[config.mk]
export PLATFORM = ihp-sg13g2
export DESIGN_NAME = shift_seq
export DESIGN_NICKNAME = d
export VERILOG_FILES = /design/src/rtl/shift_seq.sv
export SDC_FILE = /design/constraint.sdc
export NUM_CORES = 1
export LEC_CHECK = 0
export CORE_UTILIZATION = 45
export DETAILED_ROUTE_END_ITERATION = 6
export DONT_BUFFER_PORTS = 1
export PLACE_DENSITY_LB_ADDON = 0.25
export SLEW_MARGIN = 25
export SYNTH_ARGS = -nofsm -noshare
export SYNTH_HDL_FRONTEND = slang
export SYNTH_SLANG_ARGS = --single-unit
[constraint.sdc]
create_clock -name clock -period 1.25 [get_ports clock]
set_input_delay 0.0625 -clock clock [delete_from_list [all_inputs] [get_ports clock]]
set_output_delay 0.0625 -clock clock [all_outputs]
set_load 0.01 [all_outputs]
[src/rtl/shift_seq.sv]
// Sequential barrel-shift replacement: moves a 32-bit operand one bit per cycle
// (SHL/SHR/SHRA/ROL/ROR) and presents the result with a one-cycle done pulse.
module shift_seq (
   input  logic               clock,
   input  logic               clear,
   input  logic               start,
   input  logic [2:0]         op,
   input  logic signed [31:0] data_in,
   input  logic signed [31:0] shift_amount,
   output logic signed [31:0] data_out,
   output logic               busy,
   output logic               done,
   output logic               op_err
);

   typedef enum logic [1:0] {
      IDLE,
      SHIFT,
      DONE
   } state_t;

   localparam logic [2:0] OP_SHL  = 3'b000;
   localparam logic [2:0] OP_SHR  = 3'b001;
   localparam logic [2:0] OP_SHRA = 3'b010;
   localparam logic [2:0] OP_ROL  = 3'b011;
   localparam logic [2:0] OP_ROR  = 3'b100;

   state_t      state;
   logic [31:0] work;
   logic [4:0]  count;
   logic [2:0]  op_reg;
   logic        illegal;
   logic        zero_amount;
   logic [31:0] next_work;
   logic        unused_amount_hi;

   // Only the low five bits select a distance; the rest is deliberately dropped.
   assign unused_amount_hi = ^shift_amount[31:5];

   function automatic logic [31:0] step(input logic [2:0] o, input logic [31:0] v);
      logic [31:0] r;
      r = v;
      case (o)
         OP_SHL:  r = {v[30:0], 1'b0};
         OP_SHR:  r = {1'b0, v[31:1]};
         OP_SHRA: r = {v[31], v[31:1]};
         OP_ROL:  r = {v[30:0], v[31]};
         OP_ROR:  r = {v[0], v[31:1]};
         default: r = v;
      endcase
      return r;
   endfunction

   assign illegal     = (op > OP_ROR);
   assign zero_amount = (shift_amount[4:0] == 5'd0);
   assign next_work   = step(op_reg, work);

   // data_out is only loaded when entering DONE, so SHIFT intermediates never leak out.
   always_ff @(posedge clock or negedge clear) begin
      if (!clear) begin
         state    <= IDLE;
         work     <= '0;
         count    <= '0;
         op_reg   <= '0;
         data_out <= '0;
         busy     <= 1'b0;
         done     <= 1'b0;
         op_err   <= 1'b0;
      end else begin
         case (state)
            IDLE: begin
               if (start) begin
                  work   <= data_in;
                  count  <= shift_amount[4:0];
                  op_reg <= op;
                  busy   <= 1'b1;
                  if (illegal || zero_amount) begin
                     state    <= DONE;
                     done     <= 1'b1;
                     op_err   <= illegal;
                     data_out <= data_in;
                  end else begin
                     state <= SHIFT;
                  end
               end
            end
            SHIFT: begin
               work  <= next_work;
               count <= count - 5'd1;
               if (count == 5'd1) begin
                  state    <= DONE;
                  done     <= 1'b1;
                  data_out <= $signed(next_work);
               end
            end
            DONE: begin
               state  <= IDLE;
               busy   <= 1'b0;
               done   <= 1'b0;
               op_err <= 1'b0;
            end
            default: begin
               state  <= IDLE;
               busy   <= 1'b0;
               done   <= 1'b0;
               op_err <= 1'b0;
            end
         endcase
      end
   end

endmodule

# [Word level (Yosys, flattened, before mapping)]
# Index checks and enable logic that the tools add are counted.
[word_totals] register_bits=77 input_bits=70
[classes] magnitude_cmp=1 bitwise_logic=1 n_eq_ne=9 reduce_logical=12 add_sub_neg=1 muxes=22
[ops] operator="32-bit one-hot mux with 5 select lines" n=1
[ops] operator="32-bit two-way mux" n=4
[ops] operator="32-bit one-hot mux with 2 select lines" n=2
[ops] operator="5-bit one-hot mux with 2 select lines" n=1
[ops] operator="2-bit AND reduction" n=4
[ops] operator="3-bit by 2-bit equality test with 1-bit output, second input constant" n=2
[ops] operator="1-bit two-way mux" n=6
[ops] operator="2-bit two-way mux" n=3
[ops] operator="2-bit inequality test, second input constant" n=3
[ops] operator="1-bit one-hot mux with 2 select lines" n=3
[ops] operator="3-bit AND reduction" n=2
[ops] operator="5-bit by 1-bit equality test with 1-bit output, second input constant" n=1
[ops] operator="5-bit zero test" n=1
[ops] operator="5-bit two-way mux" n=1
[ops] operator="5-bit by 1-bit subtractor with 5-bit output, second input constant" n=1
[ops] operator="2-bit one-hot mux with 2 select lines" n=1
[ops] operator="4-bit AND reduction" n=1
[ops] operator="3-bit by 1-bit equality test with 1-bit output, second input constant" n=1
[ops] operator="3-bit equality test, second input constant" n=1
[ops] operator="3-bit > comparator, second input constant" n=1
[ops] operator="3-bit zero test" n=1
[ops] operator="2-bit by 1-bit equality test with 1-bit output, second input constant" n=1
[ops] operator="2-bit zero test" n=1
[ops] operator="2-bit nonzero test" n=1
[ops] operator="other kinds (2)" n=2

# [Logic depth before layout (Yosys ltp)]
# Gate-level depths: netlist (run 1).
[depth] depth_word=5 mapped_depth=9 mapped_depth_nobuf=5

# [Worst setup path after synthesis (run 1)]
# Ideal clock, no wire load.
[synth_path] path_kind="register to register" startpoint="register op_reg[0]" endpoint="register data_out[7]" n_path_buf=2 path_slack_ns=0.137 arrival_ns=0.991 stages_incl_launch_ff=8 required_time_ns=1.129 cell_sequence="dfrbpq_1 > buf_8 > xnor2_1 > buf_4 > mux2_1 > a221oi_1 > nor3_1 > nand2b_1"
[synth_via] elab_chain_len=4 elab_cells_between_ends=8 classes_between="eq/ne: 4; mux: 3; reduce/logical: 1"
[synth_lines] item="from (decl)" line_no="31" rtl="logic [2:0] op_reg;"
[synth_lines] item="from (signal assigned)" line_no="75" rtl="op_reg <= op;"
[synth_lines] item="3-bit equality test, or another cell as far along" line_no="43" rtl="case (o)"
[synth_lines] item="32-bit one-hot mux with 5 select lines *" line_no="43"
[synth_lines] item="32-bit two-way mux *" line_no="90" rtl="if (count == 5'd1) begin"
[synth_lines] item="32-bit one-hot mux with 2 select lines *" line_no="70" rtl="case (state)"
[synth_lines] item="to (signal assigned)" line_no="81" rtl="data_out <= data_in;"
[synth_lines] item="to (signal assigned)" line_no="93" rtl="data_out <= $signed(next_work);"
[synth_lines] item="to (decl)" line_no="10" rtl="output logic signed [31:0] data_out,"
# Mark *: on every way between the ends. The rest lies on a longest branch, timed or not. The select of a mux whose other input is x is not followed.
# A chain may end at the register's enable or synchronous reset.

# [Worst setup path in the final report (run 1)]
# Ends and elaborated chain as after synthesis.

==> results of run 1 <==
## worst max-delay path: cells and delay by family (launching register included)
kind	cells	cell delay, ns
compound gates	1	0.24
simple gates	2	0.18
flops	1	0.21
mux	1	0.16
xor+xnor	1	0.15
buf+inv	1	0.13
## placed cells by master, fill, tap and decap left out, types with 12 or more instances in the layout
cell type | synthesis | layout
nand2_1 | 57 | 56
a22oi_1 | 29 | 29
dlygate4sd3_1 | 0 | 39
buf_1 | 16 | 27
mux2_1 | 115 | 115
inv_1 | 9 | 12
nand2b_1 | 13 | 12
o21ai_1 | 29 | 29
buf_2 | 11 | 15
and2_1 | 12 | 12
dfrbpq_1 | 77 | 75
buf_8 | 5 | 24
## how the worst max path moves through the flow
| stage | from | endpoint | slack (ns) | depth (start not counted) |
|---|---|---|---|---|
| 3_3_place_gp | count[1]$_DFFE_PN0P_ | data_out[14]$_DFFE_PN0P_ | 0.008 | 6 |
| 5_1_grt | state[0]$_DFFE_PN0P_ | data_out[7]$_DFFE_PN0P_ | 0.006 | 8 |
| 6_report | op_reg[0]$_DFFE_PN0P_ | data_out[7]$_DFFE_PN0P_ | 0.08 | 6 |
| 4_1_cts | op_reg[1]$_DFFE_PN0P_ | data_out[7]$_DFFE_PN0P_ | 0.004 | 6 |
| 2_1_floorplan | op_reg[0]$_DFFE_PN0P_ | data_out[7]$_DFFE_PN0P_ | 0.14 | 7 |
| 3_5_place_dp | count[1]$_DFFE_PN0P_ | data_out[9]$_DFFE_PN0P_ | -0.01 | 6 |
## synth_stat cells (all sizes together)
master,instances
or4,1
nor4,1
a22oi,29
nand2,57
dfrbpq,77
a221oi,9
xnor2,1
and2,12
nor3,9
xor2,2
a21o,3
or2,2
mux2,115
a21oi,7
nor2,8
buf,36
nor2b,3
nand2b,13
nand3,1
o21ai,29
inv,9
## through the flow
stage | instances | util (%) | total power, mW | cell area (um^2)
finish | 506 | 54.76 | 12.87 | 9357
global route | 506 | 54.76 | 13.65 | 9357
CTS | 504 | 54.44 | 12.88 | 9302
detailed placement | 442 | 48.09 | 11.08 | 8217
global placement | 442 | 48.09 | 10.99 | 8217
floorplan | 424 | - | 9.810 | 8036
## logic make-up after synthesis
group,count (synthesis)
muxes,115
and+or+nand+nor,107
AOI/OAI and AO/OA,77
DFF,77
buffers and inverters,45
xor gates and xnor gates,3
## final cells by class
class                           count  share of cell area [%]
Multi-Input combinational cell    302                   40.99
Sequential cell                    77                   40.35
Timing Repair Buffer               98                   13.77
Clock buffer                       17                   4.188
Inverter                            9                  0.5236
Clock inverter                      3                  0.1745
## power groups by stage
stage                     sequential [mW]  clock (mW)  combinational [mW]
after floorplan                      5.60           0                4.21
after global placement               5.91           0                5.07
after detailed placement             5.93           0                5.16
after CTS                            5.90        1.67                5.31
after global routing                 6.02        1.77                5.85
final                                5.87        1.63                5.37
## metal layers
metal | up-vias | track usage, % | wire, um
Metal2 | 1575 | 18.45 | 8169
Metal1 | 1730 | - | -
Metal4 | 0 | 0 | 273
Metal5 | - | 0 | 0
Metal3 | 71 | 11.63 | 6675
## timing repair
action                     in CTS  in global routing
pin swaps                       2                  3
resized for setup               1                 12
hold endpoints to repair      141                 77
setup endpoints to repair      21                 53
setup buffers                   3                  2
==> run metrics, run 1 <==
gate count after technology mapping=424; I/O Pins=105; mux contribution to synthesized area=25.97%; Crit. End Element=flip-flop; DR iter-0 viols=158; initial antenna violation count=0; Final HPWL DP=10760 um; DR WL/cell=29.88 um; CP Launch Type=flip-flop; syn avg cell area=18.95 um^2; Final Skew=0.004341 ns; Die Area=28440 um^2; Pre-antenna DRT Iters=4; violated checks=negative hold slack, max-fanout violations; RSZ-0062 raised after global routing=no; worst skew pair latency=0.33 ns; xor and xnor fraction of the mapped netlist area=0.5420%; Reg clk slew, reported paths=0.03 ns; sequential area share after synthesis=46.95%; WS Path Type=flip-flop to flip-flop; worst hold margin=-0.1585 ns; Reg2Reg Depth=6; # H-tree levels=4; final hold vios=77; GRT Overall Usage=7.333%; outcome=finished with violations; largest registers=data_out (32), work (32), count (5); post-synth top area share=46.95%; Hold Crit Class=input port to asynchronous set/reset pin; fill count=900; FF-to-FF setup slack=~0.076 ns; Storage cell area=about 3800 um^2; Hold-fix buffers, CTS=39; Simple-Gate Fraction of Synth Area=10.97%; crit-path cells=xnor2_1, buf_8, mux2_1, a221oi_1, nor3_1, nand2b_1; first-pass GRT wire length=23860 um; vias per cell=6.672; GRT overflow=0; Routed WL=between 15000 and 20000 um; Synth area leaders=dfrbpq_1 (47%), mux2_1 (26%), nand2_1 (5.1%); die height=168.6 um; Initial Utilization=a little under half; Root Driver=buf_4; Seq pwr share=45.6%; fmax=about 0.85 GHz; final-report max-slew violation count=0; largest net degree at the start of global routing=78; Core Region=17090 um^2; CTS buffer count=17; PortBufs=0; final setup margin=0.07625 ns; area delta synth->final=16.44%; Yosys reg bits=just under 80; yosys warns=1; Worst VDD drop=14.20 mV; Sink Count=77; pwr dens=roughly 1400 nW/um^2; actual slew at the worst max-slew pin=0.2281 ns; Core Rows=34; post-synth cell types=25; final setup TNS=0 ns; main combinational cell family by area after synthesis=multiplexers; post-route minimum period=1.174 ns; crit-path max FO=7; vias in the first global route=3555; setup violators final=0; detailed-route DRC error count=0; Vias=around 3400; area leader, netlist=dfrbpq_1; tap cell count=0; synthesized area=around 8000 um^2; max-fanout violation count=1; Nets=575; antenna cells=0; clk buf depth=2; critical path arrival=around 1.4 ns; Leakage=554.8 nW; Slowest cell on crit path=a221oi_1; Reg-to-Reg Start=op_reg[0]$_DFFE_PN0P_; Clock power frac=~13%; switch share=about 28%; Critical Path RT=1.46 ns; Switch Pwr=3.654 mW; Worst R2R End=data_out[7]$_DFFE_PN0P_; die width=between 150 and 200 um; Place WS=-0.01269 ns; Pint=9.217 mW; layout cell share with drive strength beyond 1=a little under an eighth; Relative slew margins=90.90%; post-synthesis net count=about 490; power share of the combinational group=41.7%; Max Cap Viol=0; compound-gate portion of the synthesized area=10.08%; GPL Wtd Cong=a little under 0.5; CTS tree=done; post-route ant nets=0; Tcrit/Tclk final=between 90% and 100%; footprint of the multi-input gates=3836 um^2; worst stage delay on the critical path=0.24 ns
No activity file was read; power rests on OpenSTA's default activity.
==> inputs of run 2 (changes only) <==
CORE_MARGIN = 22   (was not set)
REMOVE_ABC_BUFFERS = 1   (was not set)
==> run 2 against run 1 <==
Against the previous run:
- the run still ends with negative hold slack, max-fanout violations unresolved
- flip-flop and latch count stayed put
- clock-buffer cell count stayed put
- clock skew is 0.0052 ns higher
- fmax is 4.3% lower
- setup slack worse by 0.052 ns
- sequential power hardly changed
- utilization is 0.89 points lower
- routed wire length is 1.8% higher
- non-clock buffer count is 14 higher
- cell count is 2.8% higher
- combinational power is 1% higher
- critical path type unchanged
- largest cell class unchanged
==> run metrics, run 2 (same netlist as run 1, synthesis figures left out) <==
outcome=finished with violations; violated checks=negative hold slack, max-fanout violations; Core Region=17650 um^2 (+3.3%); # H-tree levels=4 (unchanged); worst skew pair latency=0.34 ns (about the same); PortBufs=0 (unchanged); Core Util, Final=53.86% (-0.89 points); Sink Count=77 (unchanged); commonest cells after routing, fill and taps aside=mux2_1 (115), dfrbpq_1 (74), nand2_1 (54), dlygate4sd3_1 (41), buf_1 (41); Placed Instances=443 (+0.23%); first-pass GRT wire length=23870 um (about the same); largest registers=data_out (32), work (32), count (5); clk buf depth=2 (unchanged); Hold Crit Class=input port to asynchronous set/reset pin; largest net degree at the start of global routing=78 (unchanged); commonest non-fill, non-tap cell in the layout=mux2_1; max-fanout violation count=1 (unchanged); vias in the first global route=3539 (-0.45%); Tcrit/Tclk final=98.09% (+4.2 points); CTS tree=done; worst stage delay on the critical path=0.21 ns (-0.03 ns); area delta synth->final=18.33%; Hold-fix buffers, CTS=41 (+5.1%); RSZ-0062 raised after global routing=yes; critical path arrival=1.45 ns (+0.06 ns); vias per cell=6.288 (-5.7%); DR WL/cell=29.59 um (-0.95%); Worst R2R End=data_out[3]$_DFFE_PN0P_; antenna cells=0 (unchanged); CTS buffer count=17 (unchanged); Reg2Reg Depth=7 (+1); final-report max-slew violation count=0 (unchanged); Crit. End Element=flip-flop; Final HPWL DP=11130 um (+3.4%); GPL Wtd Cong=0.5102 (+5.1%); pwr dens=1364 nW/um^2 (-0.87%); die height=177.6 um (+5.3%); tap cell count=0 (unchanged); detailed-route DRC error count=0 (unchanged); final hold vios=77 (unchanged); Leakage=583.5 nW (+5.2%); WS Path Type=flip-flop to flip-flop; fmax=0.8156 GHz (-4.3%); FF-to-FF setup slack=0.02 ns (-0.05 ns); Crit path buffers/inverters=2 (+1); actual slew at the worst max-slew pin=0.2191 ns (-0.008999 ns); Worst Setup SP=op_reg[1]$_DFFE_PN0P_; Vias=3270 (-3.1%); CP Launch Type=flip-flop; Routed WL=15390 um (+1.8%); Die Area=31550 um^2 (+11%); Worst VDD drop=10.13 mV (-29%); worst hold margin=-0.1745 ns (-0.01604 ns); Reg clk slew, reported paths=0.04 ns (about the same); Slowest cell on crit path=dfrbpq_2; Pre-antenna DRT Iters=4 (unchanged); Final Skew=0.009527 ns (+0.005186 ns); die width=177.6 um (+5.3%); Root Driver=buf_4; setup violators final=0 (unchanged); final setup TNS=0 ns (unchanged); layout cell share with drive strength beyond 1=11.35% (-0.12 points); Relative slew margins=91.26% (+0.36 points); Initial Utilization=45.52% (-1.5 points); Design Area, Final=9509 um^2 (+1.6%); DP Area=8221 um^2 (about the same); Non-Filler Instances=520 (+2.8%); post-route ant nets=0 (unchanged); post-route minimum period=1.226 ns (+0.05236 ns); Reg-to-Reg Start=op_reg[1]$_DFFE_PN0P_; Core Rows=35 (+2.9%); crit-path max FO=8 (+1); initial antenna violation count=0 (unchanged); GRT overflow=0 (unchanged); Nets=589 (+2.4%); I/O Pins=105 (unchanged); Critical Path RT=1.47 ns (about the same); Largest delay share family, worst path=buffers and inverters; DR iter-0 viols=163 (+3.2%); crit-path cells=xnor2_1, buf_8, buf_1, mux2_1, a221oi_1, nor3_1, nand2b_1; Max Cap Viol=0 (unchanged); fill count=937 (+4.1%); GRT Overall Usage=6.662% (-0.67 points)
[run 2: area by class of cell]
cell class	count	area (um^2)	share of cell area (%)
clock inverters	3	16.33	0.1717
repair buffers	112	1428	15.02
flip-flops and latches	77	3778	39.73
multi-input cells	302	3847	40.45
inverters	9	48.99	0.5152
clock buffers	17	391.9	4.121
[run 2: timing repair]
| action | in CTS | in global routing |
|---|---|---|
| setup buffers | 0 | 17 |
| endpoints found under the setup margin | 0 | 41 |
| endpoints found under the hold margin | 145 | 76 |
| gates resized for setup | 0 | 16 |
[run 2: worst max path at each step]
stage	cells after the start	end	slack [ns]
3_3_place_gp	7	work[12]$_DFFE_PN0P_	0.07
5_1_grt	10	state[1]$_DFFE_PN0P_	-0.05
4_1_cts	7	data_out[10]$_DFFE_PN0P_	0.03
2_1_floorplan	5	data_out[7]$_DFFE_PN0P_	-1.10
3_5_place_dp	7	work[13]$_DFFE_PN0P_	0.04
6_report	7	data_out[3]$_DFFE_PN0P_	0.02
[run 2: report_power, final]
group / switching, mW / internal [mW] / total, mW
Sequential: 0.832 / 5.05 / 5.89
Combinational: 2.20 / 3.24 / 5.44
Clock: 0.669 / 0.971 / 1.64
[run 2: worst register-to-register path, stage by stage, from the launching register on]
cell and delay [ns]:
dfrbpq_2 0.21, xnor2_1 0.17, buf_8 0.14, buf_1 0.08
mux2_1 0.16, a221oi_1 0.19, nor3_1 0.08, nand2b_1 0.09
[run 2: routing by layer]
| layer | global-route usage (%) | routed length [um] | up-vias |
|---|---|---|---|
| Metal1 | - | - | 1762 |
| Metal2 | 16.56 | 8378 | 1482 |
| Metal3 | 10.77 | 6889 | 26 |
| Metal4 | 0 | 121 | 0 |
| Metal5 | 0 | 0 | - |
[run 2: stage by stage]
stage	hold slack (ns)	worst slack, ns	power, mW
finish	-0.1745	0.02389	12.97
global route	-0.2076	-0.04832	13.72
CTS	-0.1570	0.02586	12.77
detailed placement	0.1789	0.04195	11.01
global placement	0.1615	0.07497	10.89
floorplan	0.1581	-1.098	9.594
==> inputs of run 3 (changes only) <==
BUFFER_PORTS_ARGS = -buffer_cell sg13g2_buf_4   (was not set)
DONT_BUFFER_PORTS = not set   (was 1)
==> run 3 against run 2 <==
Against the previous run:
- sequential share of layout area down 1.7 points
- hold slack better by 0.20 ns
- register-to-register slack better by 0.05 ns
- clock power about the same
- final area up 4.5%
- via count up 7.3%
- the flow finishes with violations (max-fanout violations)
- power up 2.4%
- sequential power down 3%
- flip-flop and latch count unchanged
- first-iteration DRC count up 12%
- clock-buffer cell count unchanged
- non-clock buffer count up 39
- critical path type is now input port to flip-flop
==> run metrics, run 3 (same netlist as run 1, synthesis figures left out) <==
layout cell share with drive strength beyond 1=23.08% (+12 points); commonest cells after routing, fill and taps aside=mux2_1 (115), buf_4 (79), dfrbpq_1 (76), nand2_1 (57), buf_1 (38); detailed-route DRC error count=0 (unchanged); GRT overflow=0 (unchanged); Final Skew=0.004316 ns (-0.005211 ns); GPL Wtd Cong=0.5099 (about the same); die height=177.6 um (unchanged); Slowest cell on crit path=dlygate4sd3_1; largest registers=data_out (32), work (32), count (5); post-route ant nets=0 (unchanged); final hold vios=0 (-100%); crit-path cells=dlygate4sd3_1, or4_1, o21ai_1, a22oi_1, nor2_2, buf_2, buf_8, mux2_1; CTS buffer count=17 (unchanged); setup violators final=0 (unchanged); Relative slew margins=90.83% (-0.43 points); Hold Path Stages=4; initial antenna violation count=0 (unchanged); antenna cells=0 (unchanged); final-report max-slew violation count=0 (unchanged); fill count=924 (-1.4%); vias per cell=6.277 (-0.18%); crit-path max FO=8 (unchanged); Nets=628 (+6.6%); CP Launch Type=input port; Worst VDD drop=16.09 mV (+59%); Core Util, Final=56.27% (+2.4 points); Hold Crit Class=input port to flip-flop; commonest non-fill, non-tap cell in the layout=mux2_1; first-pass GRT wire length=24190 um (+1.4%); critical path arrival=1.40 ns (-0.05 ns); clk buf depth=2 (unchanged); pwr dens=1337 nW/um^2 (-2.0%); Crit. End Element=flip-flop; RSZ-0062 raised after global routing=yes; Initial Utilization=45.52% (unchanged); # H-tree levels=4 (unchanged); Reg clk slew, reported paths=0.03 ns (about the same); max-fanout violation count=1 (unchanged); outcome=finished with violations; worst stage delay on the critical path=0.37 ns (+0.16 ns); Sink Count=77 (unchanged); Tcrit/Tclk final=94.89% (-3.2 points); Leakage=560.9 nW (-3.9%); GRT Overall Usage=6.719% (+0.057 points); Die Area=31550 um^2 (unchanged); WS Path Type=input port to flip-flop; Max Cap Viol=0 (unchanged); Critical Path RT=1.46 ns (about the same); Final HPWL DP=11810 um (+6.1%); violated checks=max-fanout violations; Routed WL=15270 um (-0.78%); DR WL/cell=27.31 um (-7.7%); worst skew pair latency=0.33 ns (about the same); PortBufs=77 (+77); DR iter-0 viols=183 (+12%); die width=177.6 um (unchanged); actual slew at the worst max-slew pin=0.2299 ns (+0.01089 ns); fmax=0.8431 GHz (+3.4%); largest net degree at the start of global routing=17 (-78%); tap cell count=0 (unchanged); post-route minimum period=1.186 ns (-0.03997 ns); I/O Pins=105 (unchanged); Pre-antenna DRT Iters=4 (unchanged); vias in the first global route=3803 (+7.5%); CTS tree=done; DP Area=9409 um^2 (+14%); Design Area, Final=9934 um^2 (+4.5%); Core Rows=35 (unchanged); Core Region=17650 um^2 (unchanged); Vias=3509 (+7.3%); Root Driver=buf_4; area delta synth->final=23.62%; Reg2Reg Depth=7 (unchanged)
-- run 3: cell types whose count changed in the layout (fill, tap and decap cells not counted), moves of 2 or more --
cell,before,now
buf_1,41,38
dfrbpq_1,74,76
dfrbpq_2,3,1
nand2_2,3,0
buf_4,5,79
buf_8,25,23
dlygate4sd3_1,41,6
buf_2,16,21
nand2_1,54,57
-- run 3: critical path, delay by kind of cell --
family	cells	cell delay, ns
buffers and inverters	3	0.58
and+or+nand+nor	2	0.36
muxes	1	0.16
AOI/OAI and AO/OA	2	0.22
-- run 3: what timing repair did --
action,CTS,global route
setup buffers,0,1
resized for setup,0,7
hold buffers,7,0
setup endpoints to repair,0,37
hold endpoints to repair,10,0
-- run 3: per-layer routing --
layer | wire, um | part of all wire, % | vias up | global-route usage, %
Metal5 | 16 | 0.10 | - | 0
Metal4 | 275 | 1.8 | 2 | 0.08736
Metal3 | 6966 | 46 | 57 | 10.95
Metal2 | 8009 | 52 | 1608 | 16.48
Metal1 | - | - | 1842 | -
-- run 3: report_power, final --
group	internal [mW]	switching (mW)	total, mW
clock	0.971	0.650	1.62
combinational	3.53	2.43	5.96
sequential	5.04	0.659	5.70
total	9.54	3.74	13.3
-- run 3: worst paths after layout --
| path | startpoint | end | slack, ns |
|---|---|---|---|
| max reg2reg | op_reg[0]$_DFFE_PN0P_ | work[13]$_DFFE_PN0P_ | 0.07 |
| max in group asynchronous | clear | data_out[18]$_DFFE_PN0P_ | 0.48 |
| min in group asynchronous | clear | count[4]$_DFFE_PN0P_ | 0.31 |
| min reg2reg | done$_DFFE_PN0P_ | done$_DFFE_PN0P_ | 0.29 |
| max | shift_amount[4] | data_out[24]$_DFFE_PN0P_ | 0.06 |
| min | shift_amount[1] | count[1]$_DFFE_PN0P_ | 0.03 |
-- run 3: metrics by stage --
stage / TNS, ns / instances / hold slack [ns] / total power, mW / worst slack, ns
after floorplan: -60.32 / 388 / 0.1581 / 9.594 / -1.098
after global placement: 0 / 533 / 0.2306 / 11.53 / 0.02982
after detailed placement: 0 / 533 / 0.2392 / 11.65 / 0.03024
after CTS: 0 / 560 / 0.002749 / 13.35 / 0.01759
after global routing: -0.07312 / 559 / 0.007854 / 14.03 / -0.01559
final: 0 / 559 / 0.03044 / 13.28 / 0.06386
-- run 3: area by class of cell --
cell class	count	area (um^2)	area share [%]
sequential	77	3774	37.99
clock buffer	17	391.9	3.945
multi-input combinational	302	3827	38.52
clock inverter	3	16.33	0.1644
inverter	9	48.99	0.4932
timing repair buffer	151	1876	18.89
